**src/rtl/keypad_pkg.sv**
```systemverilog
// Shared constants, LCD handshake state type and key-vector helpers for the keypad entry path.
package keypad_pkg;

    localparam int unsigned NUM_KEYS  = 12;
    localparam int unsigned KEY_STAR  = 10;
    localparam int unsigned KEY_SHARP = 11;

    localparam logic [7:0] ASC_ZERO = 8'h30;
    localparam logic [7:0] ASC_BS   = 8'h08;
    localparam logic [7:0] ASC_CR   = 8'h0D;

    typedef enum logic [0:0] {
        StIdle,
        StSend
    } lcd_state_e;

    // Bit position of the highest set key; only meaningful for a one-hot vector.
    function automatic logic [3:0] key_index(logic [NUM_KEYS-1:0] keys);
        logic [3:0] idx;
        idx = '0;
        for (int i = 0; i < NUM_KEYS; i++) begin
            if (keys[i]) begin
                idx = 4'(i);
            end
        end
        return idx;
    endfunction

endpackage

```
**src/rtl/keypad_if.sv**
```systemverilog
// Byte handshake from the keypad entry block to the LCD writer.
interface keypad_if;

    logic [7:0] lcd_data;
    logic       lcd_valid;
    logic       lcd_ready;

    modport master (
        output lcd_data,
        output lcd_valid,
        input  lcd_ready
    );

    modport slave (
        input  lcd_data,
        input  lcd_valid,
        output lcd_ready
    );

endinterface

```
**src/rtl/keypad_debounce.sv**
```systemverilog
// Two-flop synchroniser followed by a stability counter; the output vector only follows
// the synced keys after they have been unchanged for DEBOUNCE_CYC cycles.
module keypad_debounce
    import keypad_pkg::*;
#(
    parameter int unsigned DEBOUNCE_CYC = 16
) (
    input  logic                clk_i,
    input  logic                rst_ni,
    input  logic [NUM_KEYS-1:0] keys_i,
    output logic [NUM_KEYS-1:0] keys_o
);

    localparam int unsigned     CntW   = $clog2(DEBOUNCE_CYC);
    localparam logic [CntW-1:0] CntMax = CntW'(DEBOUNCE_CYC - 1);

    logic [NUM_KEYS-1:0] sync1_q, sync2_q;
    logic [NUM_KEYS-1:0] stable_q, stable_d;
    logic [CntW-1:0]     cnt_q, cnt_d;
    logic                changed;

    // sync2 is about to take a new value whenever the two stages disagree
    always_comb begin
        changed  = (sync1_q != sync2_q);
        cnt_d    = cnt_q;
        stable_d = stable_q;
        if (changed) begin
            cnt_d = '0;
        end else if (cnt_q == CntMax) begin
            stable_d = sync2_q;
        end else begin
            cnt_d = cnt_q + CntW'(1);
        end
    end

    always_ff @(posedge clk_i or negedge rst_ni) begin
        if (!rst_ni) begin
            sync1_q  <= '0;
            sync2_q  <= '0;
            cnt_q    <= '0;
            stable_q <= '0;
        end else begin
            sync1_q  <= keys_i;
            sync2_q  <= sync1_q;
            cnt_q    <= cnt_d;
            stable_q <= stable_d;
        end
    end

    assign keys_o = stable_q;

endmodule

```
**src/rtl/keypad_entry.sv**
```systemverilog
// Debounced keypad to press events, BCD entry buffer with backspace/commit, and an LCD echo
// channel that drops bytes (with a DROP pulse) rather than stall when the writer is busy.
module keypad_entry
    import keypad_pkg::*;
#(
    parameter int unsigned  DEBOUNCE_CYC = 16,
    parameter int unsigned  MAX_DIGITS   = 8,
    localparam int unsigned LenW         = $clog2(MAX_DIGITS + 1),
    localparam int unsigned BufW         = 4 * MAX_DIGITS
) (
    input  logic                clk_i,
    input  logic                rst_ni,
    input  logic [NUM_KEYS-1:0] keypad_i,
    keypad_if.master            lcd,
    output logic                chk_o,
    output logic                star_o,
    output logic                sharp_o,
    output logic [BufW-1:0]     entry_o,
    output logic [LenW-1:0]     entry_len_o,
    output logic                entry_valid_o,
    output logic                overflow_o,
    output logic                drop_o
);

    logic [NUM_KEYS-1:0] deb;
    logic                key_one, key_evt, armed_q, armed_d;
    logic [3:0]          key_idx;

    logic [BufW-1:0] buf_q, buf_d, entry_q, entry_d;
    logic [LenW-1:0] len_q, len_d, entry_len_q, entry_len_d;
    logic            ovf_q, ovf_d, entry_valid_d, star_d, sharp_d;
    logic            entry_valid_q, star_q, sharp_q;
    logic            have_byte;
    logic [7:0]      byte_val;

    lcd_state_e state_q, state_d;
    logic [7:0] data_q, data_d;
    logic       drop_q, drop_d;

    keypad_debounce #(
        .DEBOUNCE_CYC(DEBOUNCE_CYC)
    ) u_debounce (
        .clk_i (clk_i),
        .rst_ni(rst_ni),
        .keys_i(keypad_i),
        .keys_o(deb)
    );

    // One event per press: re-arm only once the debounced vector shows no valid key.
    always_comb begin
        key_one = $onehot(deb);
        key_idx = key_index(deb);
        key_evt = key_one && armed_q;
        armed_d = armed_q;
        if (!key_one) begin
            armed_d = 1'b1;
        end else if (key_evt) begin
            armed_d = 1'b0;
        end
    end

    always_comb begin
        buf_d         = buf_q;
        len_d         = len_q;
        ovf_d         = ovf_q;
        entry_d       = entry_q;
        entry_len_d   = entry_len_q;
        entry_valid_d = 1'b0;
        star_d        = 1'b0;
        sharp_d       = 1'b0;
        have_byte     = 1'b0;
        byte_val      = '0;
        if (key_evt) begin
            if (key_idx == 4'(KEY_STAR)) begin
                star_d = 1'b1;
                if (len_q != '0) begin
                    buf_d     = buf_q >> 4;
                    len_d     = len_q - LenW'(1);
                    have_byte = 1'b1;
                    byte_val  = ASC_BS;
                end
            end else if (key_idx == 4'(KEY_SHARP)) begin
                sharp_d = 1'b1;
                if (len_q != '0) begin
                    entry_d       = buf_q;
                    entry_len_d   = len_q;
                    entry_valid_d = 1'b1;
                    buf_d         = '0;
                    len_d         = '0;
                    ovf_d         = 1'b0;
                    have_byte     = 1'b1;
                    byte_val      = ASC_CR;
                end
            end else if (len_q < LenW'(MAX_DIGITS)) begin
                buf_d     = (buf_q << 4) | BufW'(key_idx);
                len_d     = len_q + LenW'(1);
                have_byte = 1'b1;
                byte_val  = ASC_ZERO + {4'h0, key_idx};
            end else begin
                ovf_d = 1'b1;
            end
        end
    end

    // A byte arriving while the writer still holds the previous one is discarded.
    always_comb begin
        state_d = state_q;
        data_d  = data_q;
        drop_d  = 1'b0;
        unique case (state_q)
            StIdle: begin
                if (have_byte) begin
                    state_d = StSend;
                    data_d  = byte_val;
                end
            end
            StSend: begin
                if (lcd.lcd_ready) begin
                    if (have_byte) begin
                        data_d = byte_val;
                    end else begin
                        state_d = StIdle;
                    end
                end else if (have_byte) begin
                    drop_d = 1'b1;
                end
            end
            default: state_d = StIdle;
        endcase
    end

    always_ff @(posedge clk_i or negedge rst_ni) begin
        if (!rst_ni) begin
            armed_q       <= 1'b1;
            buf_q         <= '0;
            len_q         <= '0;
            ovf_q         <= 1'b0;
            entry_q       <= '0;
            entry_len_q   <= '0;
            entry_valid_q <= 1'b0;
            star_q        <= 1'b0;
            sharp_q       <= 1'b0;
            state_q       <= StIdle;
            data_q        <= '0;
            drop_q        <= 1'b0;
        end else begin
            armed_q       <= armed_d;
            buf_q         <= buf_d;
            len_q         <= len_d;
            ovf_q         <= ovf_d;
            entry_q       <= entry_d;
            entry_len_q   <= entry_len_d;
            entry_valid_q <= entry_valid_d;
            star_q        <= star_d;
            sharp_q       <= sharp_d;
            state_q       <= state_d;
            data_q        <= data_d;
            drop_q        <= drop_d;
        end
    end

    assign lcd.lcd_valid  = (state_q == StSend);
    assign lcd.lcd_data   = data_q;
    assign chk_o          = key_one && !deb[KEY_STAR] && !deb[KEY_SHARP];
    assign star_o         = star_q;
    assign sharp_o        = sharp_q;
    assign entry_o        = entry_q;
    assign entry_len_o    = entry_len_q;
    assign entry_valid_o  = entry_valid_q;
    assign overflow_o     = ovf_q;
    assign drop_o         = drop_q;

endmodule
```
**src/flat_wrapper.sv**
```systemverilog
// flat-port wrapper written by rule: the top's interface ports become plain ports
module keypad_entry_flat import keypad_pkg::*;
#(
    parameter int unsigned  DEBOUNCE_CYC = 16,
    parameter int unsigned  MAX_DIGITS   = 8,
    localparam int unsigned LenW         = $clog2(MAX_DIGITS + 1),
    localparam int unsigned BufW         = 4 * MAX_DIGITS
)
  (clk_i, rst_ni, keypad_i, chk_o, star_o, sharp_o, entry_o, entry_len_o, entry_valid_o, overflow_o, drop_o, lcd_lcd_data, lcd_lcd_valid, lcd_lcd_ready);
  keypad_if lcd_i ();
  input  logic clk_i;
  input  logic rst_ni;
  input  logic [NUM_KEYS-1:0] keypad_i;
  output logic chk_o;
  output logic star_o;
  output logic sharp_o;
  output logic [BufW-1:0] entry_o;
  output logic [LenW-1:0] entry_len_o;
  output logic entry_valid_o;
  output logic overflow_o;
  output logic drop_o;
  output wire logic [$bits(lcd_i.lcd_data)-1:0] lcd_lcd_data;
  output wire logic [$bits(lcd_i.lcd_valid)-1:0] lcd_lcd_valid;
  input wire logic [$bits(lcd_i.lcd_ready)-1:0] lcd_lcd_ready;
  assign lcd_lcd_data = lcd_i.lcd_data;
  assign lcd_lcd_valid = lcd_i.lcd_valid;
  assign lcd_i.lcd_ready = lcd_lcd_ready;
  keypad_entry #(.DEBOUNCE_CYC(DEBOUNCE_CYC), .MAX_DIGITS(MAX_DIGITS)) u_core (.clk_i(clk_i), .rst_ni(rst_ni), .keypad_i(keypad_i), .lcd(lcd_i), .chk_o(chk_o), .star_o(star_o), .sharp_o(sharp_o), .entry_o(entry_o), .entry_len_o(entry_len_o), .entry_valid_o(entry_valid_o), .overflow_o(overflow_o), .drop_o(drop_o));
endmodule
```
**config.mk**
```make
export PLATFORM = ihp-sg13g2
export DESIGN_NAME = keypad_entry_flat
export DESIGN_NICKNAME = d
export VERILOG_FILES = /design/src/rtl/keypad_pkg.sv /design/src/rtl/keypad_if.sv /design/src/rtl/keypad_debounce.sv /design/src/rtl/keypad_entry.sv /design/src/flat_wrapper.sv
export SDC_FILE = /design/constraint.sdc
export NUM_CORES = 1
export LEC_CHECK = 0
export BUFFER_PORTS_ARGS = -buffer_cell sg13g2_buf_1
export CAP_MARGIN = 20
export CORE_MARGIN = 24
export CORE_UTILIZATION = 51
export DETAILED_ROUTE_END_ITERATION = 10
export HOLD_SLACK_MARGIN = 0.08
export MAX_ROUTING_LAYER = Metal4
export PLACE_DENSITY = 0.83
export SYNTH_ARGS = -nofsm -noshare
export SYNTH_HDL_FRONTEND = slang
export SYNTH_HIERARCHICAL = 1
export SYNTH_SLANG_ARGS = --single-unit
```
**constraint.sdc**
```tcl
create_clock -name clk_i -period 3.45 [get_ports clk_i]
set_input_delay 0.345 -clock clk_i [delete_from_list [all_inputs] [get_ports clk_i]]
set_output_delay 0.345 -clock clk_i [all_outputs]
set_load 0.03 [all_outputs]
```
**ihp-sg13g2_excerpts/config.mk**
```make
# From ihp-sg13g2/config.mk (excerpt)
# A value set with ?= is a default, which the design's own settings replace.
export DONT_USE_CELLS += \
sg13g2_lgcp_1 \
sg13g2_sighold \
sg13g2_slgcp_1 \
sg13g2_dfrbp_2
export CORE_MARGIN ?= 17.5
export PLACE_DENSITY ?= 0.65
export MIN_ROUTING_LAYER    ?= Metal2
export MAX_ROUTING_LAYER    ?= Metal5
```
**ihp-sg13g2_excerpts/tech.lef**
```lef
# From ihp-sg13g2/lef/sg13g2_tech.lef (excerpt)
LAYER Metal1
  TYPE ROUTING ;
  DIRECTION HORIZONTAL ;
  PITCH 0.42 ;
  WIDTH 0.16 ;
END Metal1
LAYER Metal2
  TYPE ROUTING ;
  DIRECTION VERTICAL ;
  PITCH 0.48 ;
  WIDTH 0.20 ;
END Metal2
LAYER Metal3
  TYPE ROUTING ;
  DIRECTION HORIZONTAL ;
  PITCH 0.42 ;
  WIDTH 0.20 ;
END Metal3
LAYER Metal4
  TYPE ROUTING ;
  DIRECTION VERTICAL ;
  PITCH 0.48 ;
  WIDTH 0.20 ;
END Metal4
LAYER Metal5
  TYPE ROUTING ;
  DIRECTION HORIZONTAL ;
  PITCH 0.42 ;
  WIDTH 0.20 ;
END Metal5
# From ihp-sg13g2/lef/sg13g2_stdcell.lef (excerpt)
SITE CoreSite
  CLASS CORE ;
  SIZE 0.48 BY 3.78 ;
END CoreSite
```
**ihp-sg13g2_excerpts/setRC.tcl**
```tcl
# From ihp-sg13g2/setRC.tcl (excerpt)
# Resistance in kohm and capacitance in pF, per um of wire. Final timing uses extracted values instead.
set_layer_rc -layer Metal2 -resistance 2.53519E-03 -capacitance 1.69121E-04
set_layer_rc -layer Metal3 -resistance 1.54329E-03 -capacitance 1.82832E-04
set_layer_rc -layer Metal4 -resistance 6.31424E-04 -capacitance 1.66454E-04
set_layer_rc -layer Metal5 -resistance 6.84051E-04 -capacitance 8.57431E-05
set_wire_rc -signal -resistance 2.07259E-03 -capacitance 1.73072E-04
set_wire_rc -clock -resistance 2.48603E-03 -capacitance 1.44812E-04
```
**ihp-sg13g2_excerpts/cells.lib**
```liberty
/* Parts of the Liberty data used for synthesis and timing (excerpt, values as in the source). It
   holds, for a selection of cell families, the type with the most total area after synthesis of run
   1. It also covers part of the worst setup path after layout of run 1. Delay tables are given for
   some arcs of that path. Where several tables fit an arc's edges, the slowest sets its delay;
   tables that set no delay on this path are left out. Further tables are examples, with their first
   few index points only. Other cells, attributes and tables are omitted. */
/* ihp-sg13g2/lib/sg13g2_stdcell_typ_1p20V_25C.lib */
library (sg13g2_stdcell_typ_1p20V_25C) {
  delay_model : table_lookup;
  capacitive_load_unit (1,pf);
  leakage_power_unit : "1pW";
  time_unit : "1ns";
  voltage_unit : "1V";
  input_threshold_pct_fall : 50;
  input_threshold_pct_rise : 50;
  nom_temperature : 25;
  nom_voltage : 1.2;
  output_threshold_pct_fall : 50;
  output_threshold_pct_rise : 50;
  slew_lower_threshold_pct_fall : 20;
  slew_lower_threshold_pct_rise : 20;
  slew_upper_threshold_pct_fall : 80;
  slew_upper_threshold_pct_rise : 80;
  operating_conditions (sg13g2_stdcell_typ_1p20V_25C) {
    process : 1;
    temperature : 25;
    voltage : 1.2;
  }
  power_lut_template (POWER_7x7ds1) {
    variable_1 : input_transition_time;
    variable_2 : total_output_net_capacitance;
  }
  lu_table_template (TIMING_DELAY_7x7ds1) {
    variable_1 : input_net_transition;
    variable_2 : total_output_net_capacitance;
  }
  power_lut_template (passive_POWER_7x1ds1) {
    variable_1 : input_transition_time;
  }
  cell (sg13g2_a21oi_1) {
    area : 9.072;
    cell_leakage_power : 114.477;
    pin (Y) {
      direction : "output";
      function : "!((A1*A2)+B1)";
    }
    pin (A1) {
      direction : "input";
      capacitance : 0.00301392;
    }
    pin (A2) {
      direction : "input";
      capacitance : 0.00304949;
    }
    pin (B1) {
      direction : "input";
      capacitance : 0.00287829;
    }
  }
  cell (sg13g2_buf_1) {
    area : 7.2576;
    pin (X) {
      direction : "output";
      function : "A";
      timing () {
        related_pin : "A";
        timing_sense : positive_unate;
        timing_type : combinational;
        cell_rise (TIMING_DELAY_7x7ds1) {
          index_1 ("0.0186, 0.0966, 0.174, 0.3294, 0.6408, 1.263, 2.5074");
          index_2 ("0.001, 0.0234, 0.039, 0.0648, 0.108, 0.18, 0.3");
          values ( \
            "0.0497009, 0.115315, 0.158891, 0.230819, 0.350969, 0.551218, 0.884669", \
            "0.0829743, 0.149228, 0.192875, 0.26469, 0.385024, 0.585176, 0.91895", \
            "0.103788, 0.170779, 0.214343, 0.286279, 0.406452, 0.606907, 0.940268", \
            "0.132908, 0.202704, 0.246186, 0.317797, 0.437829, 0.63809, 0.971759", \
            "0.172056, 0.249008, 0.292117, 0.363637, 0.483223, 0.683356, 1.01661", \
            "0.224761, 0.315172, 0.358203, 0.429152, 0.5489, 0.747993, 1.08054", \
            "0.295565, 0.406667, 0.45348, 0.525325, 0.64542, 0.845755, 1.1786" \
          );
        }
      }
    }
    pin (A) {
      direction : "input";
      capacitance : 0.00226339;
    }
  }
  cell (sg13g2_dfrbpq_1) {
    area : 48.9888;
    cell_leakage_power : 510.516;
    pin (Q) {
      direction : "output";
      function : "IQ";
    }
    pin (CLK) {
      direction : "input";
      capacitance : 0.00276968;
      internal_power () {
        rise_power (passive_POWER_7x1ds1) {
          index_1 ("0.0186, 0.0966");
          values ( \
            "0.0110468, 0.0106605" \
          );
        }
      }
    }
    pin (D) {
      direction : "input";
      capacitance : 0.00141962;
    }
    pin (RESET_B) {
      direction : "input";
      capacitance : 0.00508666;
    }
    ff (IQ,IQN) {
      clear : "RESET_B'";
      clocked_on : "CLK";
      next_state : "D";
    }
  }
  cell (sg13g2_mux2_1) {
    area : 18.144;
    cell_leakage_power : 246.339;
    pin (X) {
      direction : "output";
      function : "(!S*A0)+(S*A1)";
      timing () {
        related_pin : "S";
        timing_sense : negative_unate;
        timing_type : combinational;
        when : "(A0 * !A1)";
        cell_fall (TIMING_DELAY_7x7ds1) {
          index_1 ("0.0186, 0.0966, 0.174, 0.3294, 0.6408, 1.263, 2.5074");
          index_2 ("0.001, 0.0234, 0.039, 0.0648, 0.108, 0.18, 0.3");
          values ( \
            "0.138607, 0.204684, 0.240811, 0.299048, 0.395457, 0.555442, 0.821987", \
            "0.171992, 0.237997, 0.274246, 0.332492, 0.428918, 0.58914, 0.855724", \
            "0.193266, 0.259153, 0.295551, 0.353757, 0.450214, 0.610351, 0.876965", \
            "0.223782, 0.289763, 0.326061, 0.384371, 0.480781, 0.640974, 0.90745", \
            "0.268417, 0.334422, 0.370815, 0.429111, 0.525507, 0.685743, 0.952196", \
            "0.330238, 0.396961, 0.433315, 0.491585, 0.588106, 0.748273, 1.01484", \
            "0.412935, 0.481315, 0.517845, 0.576458, 0.672935, 0.833431, 1.0999" \
          );
        }
      }
      internal_power () {
        related_pin : "S";
        rise_power (POWER_7x7ds1) {
          index_1 ("0.0186, 0.0966, 0.174");
          index_2 ("0.001, 0.0234, 0.039");
          values ( \
            "0.00907677, 0.00945737, 0.00948487", \
            "0.00898543, 0.00934673, 0.00940513", \
            "0.00895423, 0.00924473, 0.00930633" \
          );
        }
      }
    }
    pin (A0) {
      direction : "input";
      capacitance : 0.00278055;
    }
    pin (A1) {
      direction : "input";
      capacitance : 0.00288461;
    }
    pin (S) {
      direction : "input";
      capacitance : 0.00505031;
    }
  }
  cell (sg13g2_xnor2_1) {
    area : 14.5152;
    pin (Y) {
      direction : "output";
      function : "!(A^B)";
      timing () {
        related_pin : "A";
        timing_sense : non_unate;
        timing_type : combinational;
        cell_fall (TIMING_DELAY_7x7ds1) {
          index_1 ("0.0186, 0.0966, 0.174, 0.3294, 0.6408, 1.263, 2.5074");
          index_2 ("0.001, 0.0234, 0.039, 0.0648, 0.108, 0.18, 0.3");
          values ( \
            "0.0484446, 0.143705, 0.208369, 0.315082, 0.493501, 0.790725, 1.28599", \
            "0.0771565, 0.180533, 0.245791, 0.352727, 0.531286, 0.828727, 1.32394", \
            "0.0959418, 0.212407, 0.280224, 0.388321, 0.567113, 0.86474, 1.36094", \
            "0.121883, 0.265173, 0.340749, 0.455482, 0.637752, 0.935898, 1.43133", \
            "0.155637, 0.347975, 0.440099, 0.571461, 0.76965, 1.07788, 1.57575", \
            "0.196642, 0.470174, 0.590158, 0.755653, 0.989255, 1.33343, 1.85695", \
            "0.25427, 0.635361, 0.806141, 1.02867, 1.32892, 1.74617, 2.34417" \
          );
        }
      }
    }
    pin (A) {
      direction : "input";
      capacitance : 0.00562179;
    }
    pin (B) {
      direction : "input";
      capacitance : 0.00508831;
    }
  }
}
```
Cells and area after synthesis of run 1, for the excerpt's cell types
Cells by type
  dfrbpq_1: count 124, total area 6074.6 um^2
  mux2_1: count 78, total area 1415.2 um^2
  a21oi_1: count 34, total area 308.4 um^2
  xnor2_1: count 9, total area 130.6 um^2
  buf_1: count 17, total area 123.4 um^2
  other types (30): count 207, total area 2111.9 um^2
  total: count 469, total area 10164.2 um^2

Worst setup path after layout of run 1, arc by arc
Loads are pin plus wire capacitance. Wire resistance can move a delay away from a plain table lookup.
Launch
  path type: register to register
  clock arrival at the launching flip-flop: 0.3564 ns
Arcs
  dfrbpq_1: arc CLK->Q, edges rise->rise, input wire delay 0.0000 ns, input slew 0.0228 ns, load capacitance 0.0228 pF, arc delay 0.2218 ns, output arrival 0.5782 ns
  xnor2_1: arc A->Y, edges rise->rise, input wire delay 0.0002 ns, input slew 0.0992 ns, load capacitance 0.0158 pF, arc delay 0.1726 ns, output arrival 0.7510 ns
  xnor2_1: arc A->Y, edges rise->rise, input wire delay 0.0002 ns, input slew 0.1587 ns, load capacitance 0.0241 pF, arc delay 0.2448 ns, output arrival 0.9960 ns
  xnor2_1: arc A->Y, edges rise->fall, input wire delay 0.0002 ns, input slew 0.2250 ns, load capacitance 0.0080 pF, arc delay 0.1434 ns, output arrival 1.1397 ns
  or3_1: arc B->X, edges fall->fall, input wire delay 0.0000 ns, input slew 0.0838 ns, load capacitance 0.0120 pF, arc delay 0.1886 ns, output arrival 1.3283 ns
  a21o_1: arc A1->X, edges fall->fall, input wire delay 0.0000 ns, input slew 0.0604 ns, load capacitance 0.0405 pF, arc delay 0.2107 ns, output arrival 1.5391 ns
  nor3_2: arc B->Y, edges fall->rise, input wire delay 0.0003 ns, input slew 0.1347 ns, load capacitance 0.0418 pF, arc delay 0.2874 ns, output arrival 1.8268 ns
  buf_1: arc A->X, edges rise->rise, input wire delay 0.0006 ns, input slew 0.2975 ns, load capacitance 0.0467 pF, arc delay 0.2606 ns, output arrival 2.0880 ns
  buf_1: arc A->X, edges rise->rise, input wire delay 0.0009 ns, input slew 0.1959 ns, load capacitance 0.0481 pF, arc delay 0.2437 ns, output arrival 2.3326 ns
  mux2_1: arc S->X, edges rise->fall, input wire delay 0.0010 ns, input slew 0.2012 ns, load capacitance 0.0058 pF, arc delay 0.2126 ns, output arrival 2.5462 ns
End of the path
  data arrival time: 2.5463 ns
  data required time: 3.6892 ns
  setup slack: 1.1429 ns

==> results of run 1 <==
==> cells in the mapped netlist <==
master    number
and3_1         1
nor4_2         1
nand3_1       13
a221oi_1       2
buf_8          3
buf_4          1
xor2_1        14
buf_16         3
nor4_1         4
and4_1         1
nor3_2         1
dfrbpq_1     124
nand3b_1       5
or4_1          2
a21o_1         4
nand2b_1      31
xnor2_1        9
nand4_1        3
nor3_1        22
nand2_1       34
nor2b_1        4
mux2_2         2
a21oi_1       34
or2_1          1
buf_2          6
o21ai_1       18
tielo          1
nand2_2        1
buf_1         17
inv_1         15
mux2_1        78
nor2_1        10
a22oi_1        1
or3_1          2
and4_2         1
==> metal layers <==
layer / GRT usage / share of wire
Metal2: 0.178 / 0.56
Metal3: 0.0952 / 0.41
Metal4: 0.000742 / 0.034
Metal5: - / 0
==> final cells by class <==
type                            instances  area [sq um]  area share
Clock inverter                          4          21.8     0.00176
Sequential cell                       124          6070       0.492
Tie cell                                2          14.5     0.00118
Multi-Input combinational cell        299          3600       0.292
Inverter                               15          81.6     0.00661
Timing Repair Buffer                  130          1050      0.0853
Clock buffer                           49          1500       0.122
==> critical path: stages (launching register included) <==
cell	delay, ns
dfrbpq_1	0.22
xnor2_1	0.17
xnor2_1	0.24
xnor2_1	0.14
or3_1	0.19
a21o_1	0.21
nor3_2	0.29
buf_1	0.26
buf_1	0.24
mux2_1	0.21
==> layout by cell type, fill, tap and decap left out <==
| cell | synthesis | layout |
|---|---|---|
| dfrbpq_1 | 124 | 124 |
| buf_1 | 17 | 117 |
| mux2_1 | 78 | 78 |
| nand2_1 | 34 | 34 |
| a21oi_1 | 34 | 34 |
| buf_8 | 3 | 33 |
| nand2b_1 | 31 | 31 |
| nor3_1 | 22 | 22 |
| inv_1 | 15 | 19 |
| o21ai_1 | 18 | 18 |
| buf_16 | 3 | 16 |
| xor2_1 | 14 | 14 |
| nand3_1 | 13 | 13 |
| dlygate4sd3_1 | 0 | 12 |
| nor2_1 | 10 | 10 |
| xnor2_1 | 9 | 9 |
| nand3b_1 | 5 | 5 |
| a21o_1 | 4 | 4 |
| nor2b_1 | 4 | 4 |
| nor4_1 | 4 | 4 |
| nand4_1 | 3 | 3 |
| or3_1 | 2 | 2 |
| a221oi_1 | 2 | 2 |
| or4_1 | 2 | 2 |
| tielo | 1 | 2 |
| mux2_2 | 2 | 2 |
| a22oi_1 | 1 | 1 |
| and3_1 | 1 | 1 |
| or2_1 | 1 | 1 |
| nor3_2 | 1 | 1 |
| nand2_2 | 1 | 1 |
| buf_2 | 6 | 1 |
| nor4_2 | 1 | 1 |
| and4_2 | 1 | 1 |
| and4_1 | 1 | 1 |
==> where the power goes <==
group / switching, uW / internal [uW]
sequential: 5.50 / 1950
combinational: 25.9 / 18.4
clock: 537 / 1370
total: 569 / 3340
==> metrics by stage <==
step	power, uW	utilization
after detailed placement	2010	0.554
after CTS	3930	0.643
after floorplan	1980	-
after global routing	4000	0.643
final	3910	0.643
after global placement	2010	0.554
==> cell families (layout without fill, tap and decap cells) <==
family                 after synthesis  after routing  synth area share
buffers and inverters               45            198            0.0473
flip-flops                         124            124             0.598
multiplexers                        80             80             0.143
AO/OA/AOI/OAI                       59             59            0.0553
XOR/XNOR                            23             23            0.0328
AND/OR/NAND/NOR                    137            137             0.123
other                                1              2          0.000714
==> registers in the layout (all words and copies together) (netlist names) <==
signal,cells
u_core/buf_q,32
u_core/entry_o,32
u_core/u_debounce/keys_o,12
u_core/u_debounce/sync1_q,12
u_core/u_debounce/sync2_q,12
u_core/lcd.lcd_data,5
u_core/entry_len_o,4
u_core/len_q,4
u_core/u_debounce/cnt_q,4
u_core/armed_q,1
u_core/drop_o,1
u_core/entry_valid_o,1
u_core/lcd.lcd_valid,1
u_core/overflow_o,1
u_core/sharp_o,1
u_core/star_o,1
==> path summary, 6_finish.rpt <==
check | slack [ns] | end | cells past startpoint
worst max-delay path | 1.14 | u_core/entry_o[17] | 9
worst min-delay path | 0.21 | u_core/u_debounce/sync2_q[6] | 0
worst max register to register | 1.14 | u_core/entry_o[17] | 9
worst min register to register | 0.21 | u_core/u_debounce/sync2_q[6] | 0
max in group asynchronous | 2.20 | u_core/buf_q[6] | 5
min in group asynchronous | 0.33 | u_core/entry_len_o[1] | 1
==> timing repair <==
action / 4_1_cts / 5_1_grt
hold buffers: 12 / 0
setup buffers: 0 / 0
endpoints found under the hold margin: 12 / 0
resized for setup: 0 / 0
==> results.sh, run 1 <==
export IMPL_path_class="register to register"
export IMPL_timing_setup_tns_ns=0
export IMPL_crit_required_ns=3.69
export IMPL_startpoint="u_core/u_debounce/keys_o[3]"
export IMPL_finalNonFillerCells=623
export IMPL_yosysSeqAreaShare=0.598
export IMPL_avgSynthCellArea_sq_um=21.7
export IMPL_grt_max_degree=17
export IMPL_grt_pass1_wl_um=27800
export IMPL_synth_area_leaders="dfrbpq_1, mux2_1, a21oi_1"
export IMPL_nets=636
export IMPL_wl_um=17300
export IMPL_ant_nets=0
export IMPL_drv_fanout=1
export IMPL_min_period_ns=2.31
export IMPL_numCtsBuffers=49
export IMPL_p_leak_uw=0.535
export IMPL_yosysUniqueCellTypes=35
export IMPL_max_cap_violations=0
export IMPL_pre_cts_ws_ns=1.17
export IMPL_wl_metal2_um=9710
export IMPL_syn2layout_area_growth_pct=21.5
export IMPL_die_h_um=189
export IMPL_dr_wl_metal4_um=584
export IMPL_crit_arrival_ns=2.55
export IMPL_worstHoldPathType="register to register"
export IMPL_dpl_hpwl_um=12700
export IMPL_ys_ff_latch=124
export IMPL_hold_viol_final=0
export IMPL_whs_ns=0.209
export IMPL_min_delay_start="u_core/u_debounce/sync1_q[6]"
export IMPL_synth_top_area_share=0.598
export IMPL_first_pass_iters=4
export IMPL_antenna_found_initial=0
export IMPL_track_usage=0.0918
export IMPL_drtIter0Drc=223
export IMPL_failed_checks="fanout limit"
export IMPL_initial_core_util=0.529
export IMPL_grt_overflow_total=0
export IMPL_rsz0062_at_grt="no"
export IMPL_design_die_area_sq_um=35800
export IMPL_fp_dieW_um=189
export IMPL_port_buffers=63
export IMPL_grt_pass1_vias=4087
export IMPL_place_gp_congestion=0.620
export IMPL_layout_setup_ws_ns=1.14
export IMPL_min_period_over_period=0.669
export IMPL_cts_root_buf="buf_8"
export IMPL_io_pins=66
export IMPL_clkTransAtPathRegs_ns=0.02
export IMPL_routedWlPerCell_um=27.8
export IMPL_relSlewSlack=0.770
export IMPL_r2r_start="u_core/u_debounce/keys_o[3]"
export IMPL_via_per_inst=6.34
export IMPL_h_tree_depth=5
export IMPL_placedInstanceArea_sq_um=10600
export IMPL_clk_path_buf_depth=3
export IMPL_start_kind="register"
export IMPL_synth_top_cell_by_area="dfrbpq_1"
export IMPL_metal3_length_um=7030
export IMPL_fmax_ghz=0.433
export IMPL_cts_tree="done"
export IMPL_status="finished, violations left"
export IMPL_syn_inst=469
export IMPL_drive_above_1_share=0.0899
export IMPL_worst_slew_pin_slew_ns=0.576
export IMPL_clock_skew_ns=0.00806
export IMPL_setup_violations=0
export IMPL_design_area_sq_um=12400
export IMPL_fill_cells=846
export IMPL_crit_fanout=8
export IMPL_cp_end_kind="register"
export IMPL_vias=3947
export IMPL_dp_cells=558
export IMPL_diodes=0
export IMPL_pwr_density_cell_nw_per_um2=317
export IMPL_core_area_sq_um=19200
export IMPL_rows=36
export IMPL_drc=0
export IMPL_vdd_drop_max_mv=3.39
export IMPL_synth_warnings=5
export IMPL_cts_sinks=124
export IMPL_drv_slew=0
export IMPL_synthesis_area_sq_um=10200
export IMPL_n_tap_cell=0
export IMPL_clock_latency_ns=0.36
No activity file was read; power rests on OpenSTA's default activity.
==> run 2, diff against run 1 <==
ABC_AREA = 1   (was default)
clock period = 2.3 ns   (was 3.45 ns; I/O delays follow)
==> run 2 against run 1 <==
Compared with the run above: the run still ends with fanout limit unresolved; routed wire length grew 3.1%; largest power group unchanged; first-iteration DRC count grew 13%; setup slack lost 0.94 ns; register-to-register slack lost 0.94 ns; core utilization shrank 0.25 points; area after synthesis shrank 1.4%; total power grew 50%; critical path type unchanged.
==> results.sh, run 2 <==
export IMPL_status="finished, violations left"
export IMPL_start_kind="register"
export IMPL_avgSynthCellArea_sq_um=17.6
export IMPL_yosysSeqAreaShare=0.606
export IMPL_finalNonFillerCells=731
export IMPL_pwr_density_cell_nw_per_um2=481
export IMPL_multiInputGateArea_sq_um=3160
export IMPL_whs_ns=0.123
export IMPL_fill_cells=897
export IMPL_clock_skew_ns=0.0114
export IMPL_synth_commonest_cells="dfrbpq_1, nand2_1, inv_1"
export IMPL_rr_worst_depth=16
export IMPL_clock_latency_ns=0.37
export IMPL_die_h_um=188
export IMPL_h_tree_depth=5
export IMPL_syn2layout_area_growth_pct=21.9
export IMPL_first_pass_iters=5
export IMPL_drv_fanout=1
export IMPL_grt_pass1_wl_um=28800
export IMPL_grt_max_degree=17
export IMPL_timing_setup_tns_ns=0
export IMPL_r2r_end="u_core/entry_o[29]"
export IMPL_vias=4465
export IMPL_pre_cts_ws_ns=0.277
export IMPL_regArea_sq_um=6070
export IMPL_synth_area_leaders="dfrbpq_1, nand2_1, o21ai_1"
export IMPL_yosysUniqueCellTypes=28
export IMPL_track_usage=0.0959
export IMPL_min_delay_start="lcd_lcd_ready"
export IMPL_numCtsBuffers=49
export IMPL_postCtsSetupRepairBufs=0
export IMPL_rows=36
export IMPL_design_die_area_sq_um=35400
export IMPL_fmax_ghz=0.478
export IMPL_cts_sinks=124
export IMPL_final_common_cell="dfrbpq_1"
export IMPL_synthesis_area_sq_um=10000
export IMPL_rsz0062_at_grt="no"
export IMPL_synth_warnings=5
export IMPL_startpoint="u_core/u_debounce/keys_o[1]"
export IMPL_fp_dieW_um=188
export IMPL_drc=0
export IMPL_hold_viol_final=0
export IMPL_finalCoreUtilization=0.641
export IMPL_place_gp_congestion=0.609
export IMPL_p_leak_uw=0.520
export IMPL_drtIter0Drc=253
export IMPL_failed_checks="fanout limit"
export IMPL_wl_um=17900
export IMPL_clkTransAtPathRegs_ns=0.02
export IMPL_syn_inst=570
export IMPL_crit_fanout=8
export IMPL_initial_core_util=0.526
export IMPL_top_layer="Metal4"
export IMPL_crit_required_ns=2.52
export IMPL_via_per_inst=6.11
export IMPL_crit_arrival_ns=2.32
export IMPL_nets=744
export IMPL_cp_end_kind="register"
export IMPL_min_period_ns=2.09
export IMPL_diodes=0
export IMPL_routedWlPerCell_um=24.5
export IMPL_setup_violations=0
export IMPL_relSlewSlack=0.883
export IMPL_holdPathEnd="u_core/drop_o"
export IMPL_cts_root_buf="buf_8"
export IMPL_synth_top_area_share=0.606
export IMPL_worst_slew_pin_slew_ns=0.293
export IMPL_port_buffers=63
export IMPL_final_cell_mix="dfrbpq_1, buf_1, nand2_1"
export IMPL_wl_metal2_um=9800
export IMPL_core_area_sq_um=19100
export IMPL_antenna_found_initial=0
export IMPL_hold_depth=4
export IMPL_dpl_hpwl_um=13000
export IMPL_n_tap_cell=0
export IMPL_drv_slew=0
export IMPL_drive_above_1_share=0.115
export IMPL_min_period_over_period=0.910
export IMPL_dr_wl_metal4_um=913
export IMPL_synth_most_common_cell="dfrbpq_1"
export IMPL_grt_overflow_total=0
export IMPL_synth_ff_type="dfrbpq_1"
export IMPL_clk_path_buf_depth=3
export IMPL_r2r_start="u_core/u_debounce/keys_o[1]"
export IMPL_layout_setup_ws_ns=0.206
export IMPL_metal3_length_um=7160
export IMPL_path_class="register to register"
export IMPL_worstHoldPathType="input pin to register"
export IMPL_ys_ff_latch=124
export IMPL_rrSetupSlack_ns=0.21
export IMPL_max_cap_violations=0
export IMPL_vdd_drop_max_mv=7.57
export IMPL_ant_nets=0
export IMPL_io_pins=66
export IMPL_cts_tree="done"
export IMPL_dp_cells=666
export IMPL_synth_top_cell_by_area="dfrbpq_1"
export IMPL_grt_pass1_vias=4380
[run 2: kinds of logic after synthesis]
family / synth area share
simple gates: 0.184
flops: 0.606
compound gates: 0.111
buf+inv: 0.0787
xor+xnor: 0.0203
other cells: 0.000724
[run 2: routing by layer]
metal / global-route usage / vias up
Metal5: - / -
Metal4: 0.00149 / 0
Metal3: 0.0973 / 165
Metal2: 0.189 / 2012
Metal1: - / 2288
[run 2: cell type report]
| class | count | area share |
|---|---|---|
| Clock buffer | 49 | 0.123 |
| Tie cell | 2 | 0.00119 |
| Timing Repair Buffer | 135 | 0.0892 |
| Multi-Input combinational cell | 352 | 0.258 |
| Sequential cell | 124 | 0.497 |
| Inverter | 65 | 0.0294 |
| Clock inverter | 4 | 0.00178 |
[run 2: through the flow]
stage / total power (uW) / instance area [sq um]
after CTS: 5900 / 12200
after floorplan: 2980 / 10000
final: 5880 / 12200
after global placement: 3010 / 10500
after detailed placement: 3020 / 10500
after global routing: 6030 / 12200
[run 2: timing repair]
| action | CTS | global route |
|---|---|---|
| hold buffers | 12 | 0 |
| hold endpoints to repair | 12 | 0 |
| gates resized for setup | 0 | 0 |
| setup endpoints to repair | 0 | 0 |
[run 2: worst max-delay path by stage]
| stage | to | slack (ns) | depth (start not counted) |
|---|---|---|---|
| after floorplan | u_core/entry_o[18] | 0.76 | 19 |
| after global placement | u_core/entry_o[26] | 0.41 | 17 |
| after detailed placement | u_core/entry_o[18] | 0.28 | 16 |
| after CTS | chk_o | 0.19 | 14 |
| after global routing | u_core/entry_o[27] | 0.06 | 16 |
| final | u_core/entry_o[29] | 0.21 | 16 |
[run 2: worst max-delay path: stages (launching register included)]
cell	delay, ns
dfrbpq_1	0.22
inv_2	0.05
nand2_2	0.04
nand2_1	0.07
nand2_2	0.04
nand3_1	0.13
nand2_1	0.08
nand2_2	0.05
nand2_1	0.05
nand2_2	0.07
nand2_2	0.05
nand4_1	0.14
a21oi_2	0.17
nand4_1	0.29
buf_1	0.23
buf_1	0.16
o21ai_1	0.11
[run 2: power by group]
group | internal [uW] | switching, uW
Sequential | 2920 | 8.45
Clock | 2060 | 804
Combinational | 32.1 | 44.3
Total | 5020 | 856
==> run 3, diff against run 2 <==
CORE_MARGIN = default   (was 24)
RECOVER_POWER = 50   (was default)
SETUP_SLACK_MARGIN = 0.3   (was default)
==> run 3 against run 2 <==
Compared with the run above: maximum frequency rose by 9.6%; the run still ends with fanout limit unresolved; largest power group unchanged; critical endpoint is now chk_o; non-clock buffer count rose by 5; clock-buffer cell count stayed put.
==> results.sh, run 3 (synthesized netlist as in run 2, its figures left out) <==
export IMPL_drv_fanout=1
export IMPL_cts_tree="done"
export IMPL_failed_checks="fanout limit"
export IMPL_switchingPower_uw=851
export IMPL_drc=0
export IMPL_startpoint="u_core/u_debounce/keys_o[0]"
export IMPL_start_kind="register"
export IMPL_p_leak_uw=0.515
export IMPL_worstHoldPathType="input pin to register"
export IMPL_die_h_um=175
export IMPL_layout_setup_ws_ns=0.390
export IMPL_grt_max_degree=17
export IMPL_via_per_inst=5.99
export IMPL_relSlewSlack=0.850
export IMPL_clock_skew_ns=0.00666
export IMPL_design_area_sq_um=12300
export IMPL_rrSetupSlack_ns=0.42
export IMPL_final_cell_mix="buf_1, dfrbpq_1, nand2_1"
export IMPL_design_die_area_sq_um=30700
export IMPL_initial_core_util=0.527
export IMPL_wl_um=17300
export IMPL_clock_power_share=0.487
export IMPL_hold_viol_final=0
export IMPL_routedWlPerCell_um=23.6
export IMPL_timing_setup_tns_ns=0
export IMPL_grt_pass1_vias=4426
export IMPL_syn2layout_area_growth_pct=22.9
export IMPL_pwr_share_comb=0.013
export IMPL_drive_above_1_share=0.139
export IMPL_core_area_sq_um=19000
export IMPL_vdd_drop_max_mv=6.61
export IMPL_setup_violations=0
export IMPL_whs_ns=0.131
export IMPL_cp_cell_sequence="inv_2, nand2_2, nand3_1, nand3_1, nand2_1, nand2_2, nand3_1, nand2_2, nand4_1, a21oi_2, and2_2, buf_8"
export IMPL_cts_root_buf="buf_8"
export IMPL_drtIter0Drc=253
export IMPL_seq_power_share=0.500
export IMPL_crit_required_ns=2.07
export IMPL_pre_cts_ws_ns=0.345
export IMPL_fp_dieW_um=175
export IMPL_numCtsBuffers=49
export IMPL_dpl_hpwl_um=12700
export IMPL_worst_slew_pin_slew_ns=0.377
export IMPL_vias=4411
export IMPL_cts_sinks=124
export IMPL_cp_slowest_cell="dfrbpq_2"
export IMPL_first_pass_iters=5
export IMPL_io_pins=66
export IMPL_diodes=0
export IMPL_internal_power_uw=5020
export IMPL_crit_family="simple AND/OR/NAND/NOR gates"
export IMPL_place_gp_congestion=0.590
export IMPL_status="finished, violations left"
export IMPL_max_cap_violations=0
export IMPL_nets=749
export IMPL_fill_cells=877
export IMPL_track_usage=0.109
export IMPL_min_period_over_period=0.831
export IMPL_crit_fanout=6
export IMPL_fmax_ghz=0.523
export IMPL_placedInstanceArea_sq_um=10500
export IMPL_crit_end="chk_o"
export IMPL_cpPeakStageDelay_ns=0.20
export IMPL_r2r_start="u_core/u_debounce/keys_o[0]"
export IMPL_grt_pass1_wl_um=28100
export IMPL_crit_buf_inv=2
export IMPL_clkTransAtPathRegs_ns=0.02
export IMPL_grt_overflow_total=0
export IMPL_port_buffers=63
export IMPL_min_period_ns=1.91
export IMPL_crit_cells=12
export IMPL_pwr_density_cell_nw_per_um2=476
export IMPL_cp_end_kind="output port"
export IMPL_swShare=0.145
export IMPL_rows=36
export IMPL_antenna_found_initial=0
export IMPL_rsz0062_at_grt="yes"
export IMPL_crit_arrival_ns=1.68
export IMPL_clk_path_buf_depth=3
export IMPL_h_tree_depth=5
export IMPL_rr_worst_depth=16
export IMPL_n_tap_cell=0
export IMPL_ant_nets=0
export IMPL_r2r_end="u_core/buf_q[31]"
export IMPL_drv_slew=0
export IMPL_clock_latency_ns=0.36
export IMPL_path_class="register to output port"
-- run 3: cell types whose count changed in the layout (fill, tap and decap cells not counted), sizes merged --
cell / delta
buf: +5
-- run 3: layer usage --
metal   routed length (um)  vias to the layer above  global-route usage
Metal3                6980                      158               0.113
Metal1                   -                     2293                   -
Metal5                   0                        -                   -
Metal2                9520                     1960               0.212
Metal4                 834                        0            0.000885
-- run 3: worst min-delay path by stage --
| stage | from | to | cells after the start |
|---|---|---|---|
| after floorplan | u_core/u_debounce/sync1_q[3] | u_core/u_debounce/sync2_q[3] | 0 |
| after global placement | u_core/u_debounce/sync1_q[7] | u_core/u_debounce/sync2_q[7] | 0 |
| after detailed placement | u_core/u_debounce/sync1_q[7] | u_core/u_debounce/sync2_q[7] | 0 |
| after CTS | lcd_lcd_ready | u_core/drop_o | 4 |
| after global routing | lcd_lcd_ready | u_core/drop_o | 4 |
| final | lcd_lcd_ready | u_core/drop_o | 4 |
-- run 3: cell type report --
class,count,area [sq um],area share
Inverter,65,359,0.0291
Multi-Input combinational cell,352,3180,0.258
Tie cell,2,14.5,0.00118
Timing Repair Buffer,140,1170,0.0949
Clock inverter,4,21.8,0.00177
Clock buffer,49,1500,0.122
Sequential cell,124,6080,0.493
-- run 3: what timing repair did --
item | CTS | global route
endpoints found under the setup margin | 0 | 67
gates resized for setup | 0 | 21
hold endpoints to repair | 12 | 0
hold buffers | 12 | 0
setup buffers | 0 | 8
-- run 3: tightest hold or removal path: stages --
cell     delay, ns
buf_1         0.05
nor2b_1       0.04
inv_1         0.08
nor2_1        0.05
-- run 3: power groups by stage --
stage / combinational, uW / clock [uW] / sequential (uW)
5_1_grt: 84.6 / 3010 / 2930
4_1_cts: 78.3 / 2890 / 2930
2_1_floorplan: 23.7 / 0 / 2950
3_3_place_gp: 62.6 / 0 / 2950
3_5_place_dp: 65.4 / 0 / 2950
6_report: 76.6 / 2860 / 2930
-- run 3: through the flow --
stage / total power [uW] / util / cells
floorplan: 2980 / - / 571
global placement: 3020 / 0.552 / 663
detailed placement: 3020 / 0.552 / 663
CTS: 5900 / 0.643 / 728
global route: 6030 / 0.649 / 736
finish: 5870 / 0.649 / 736
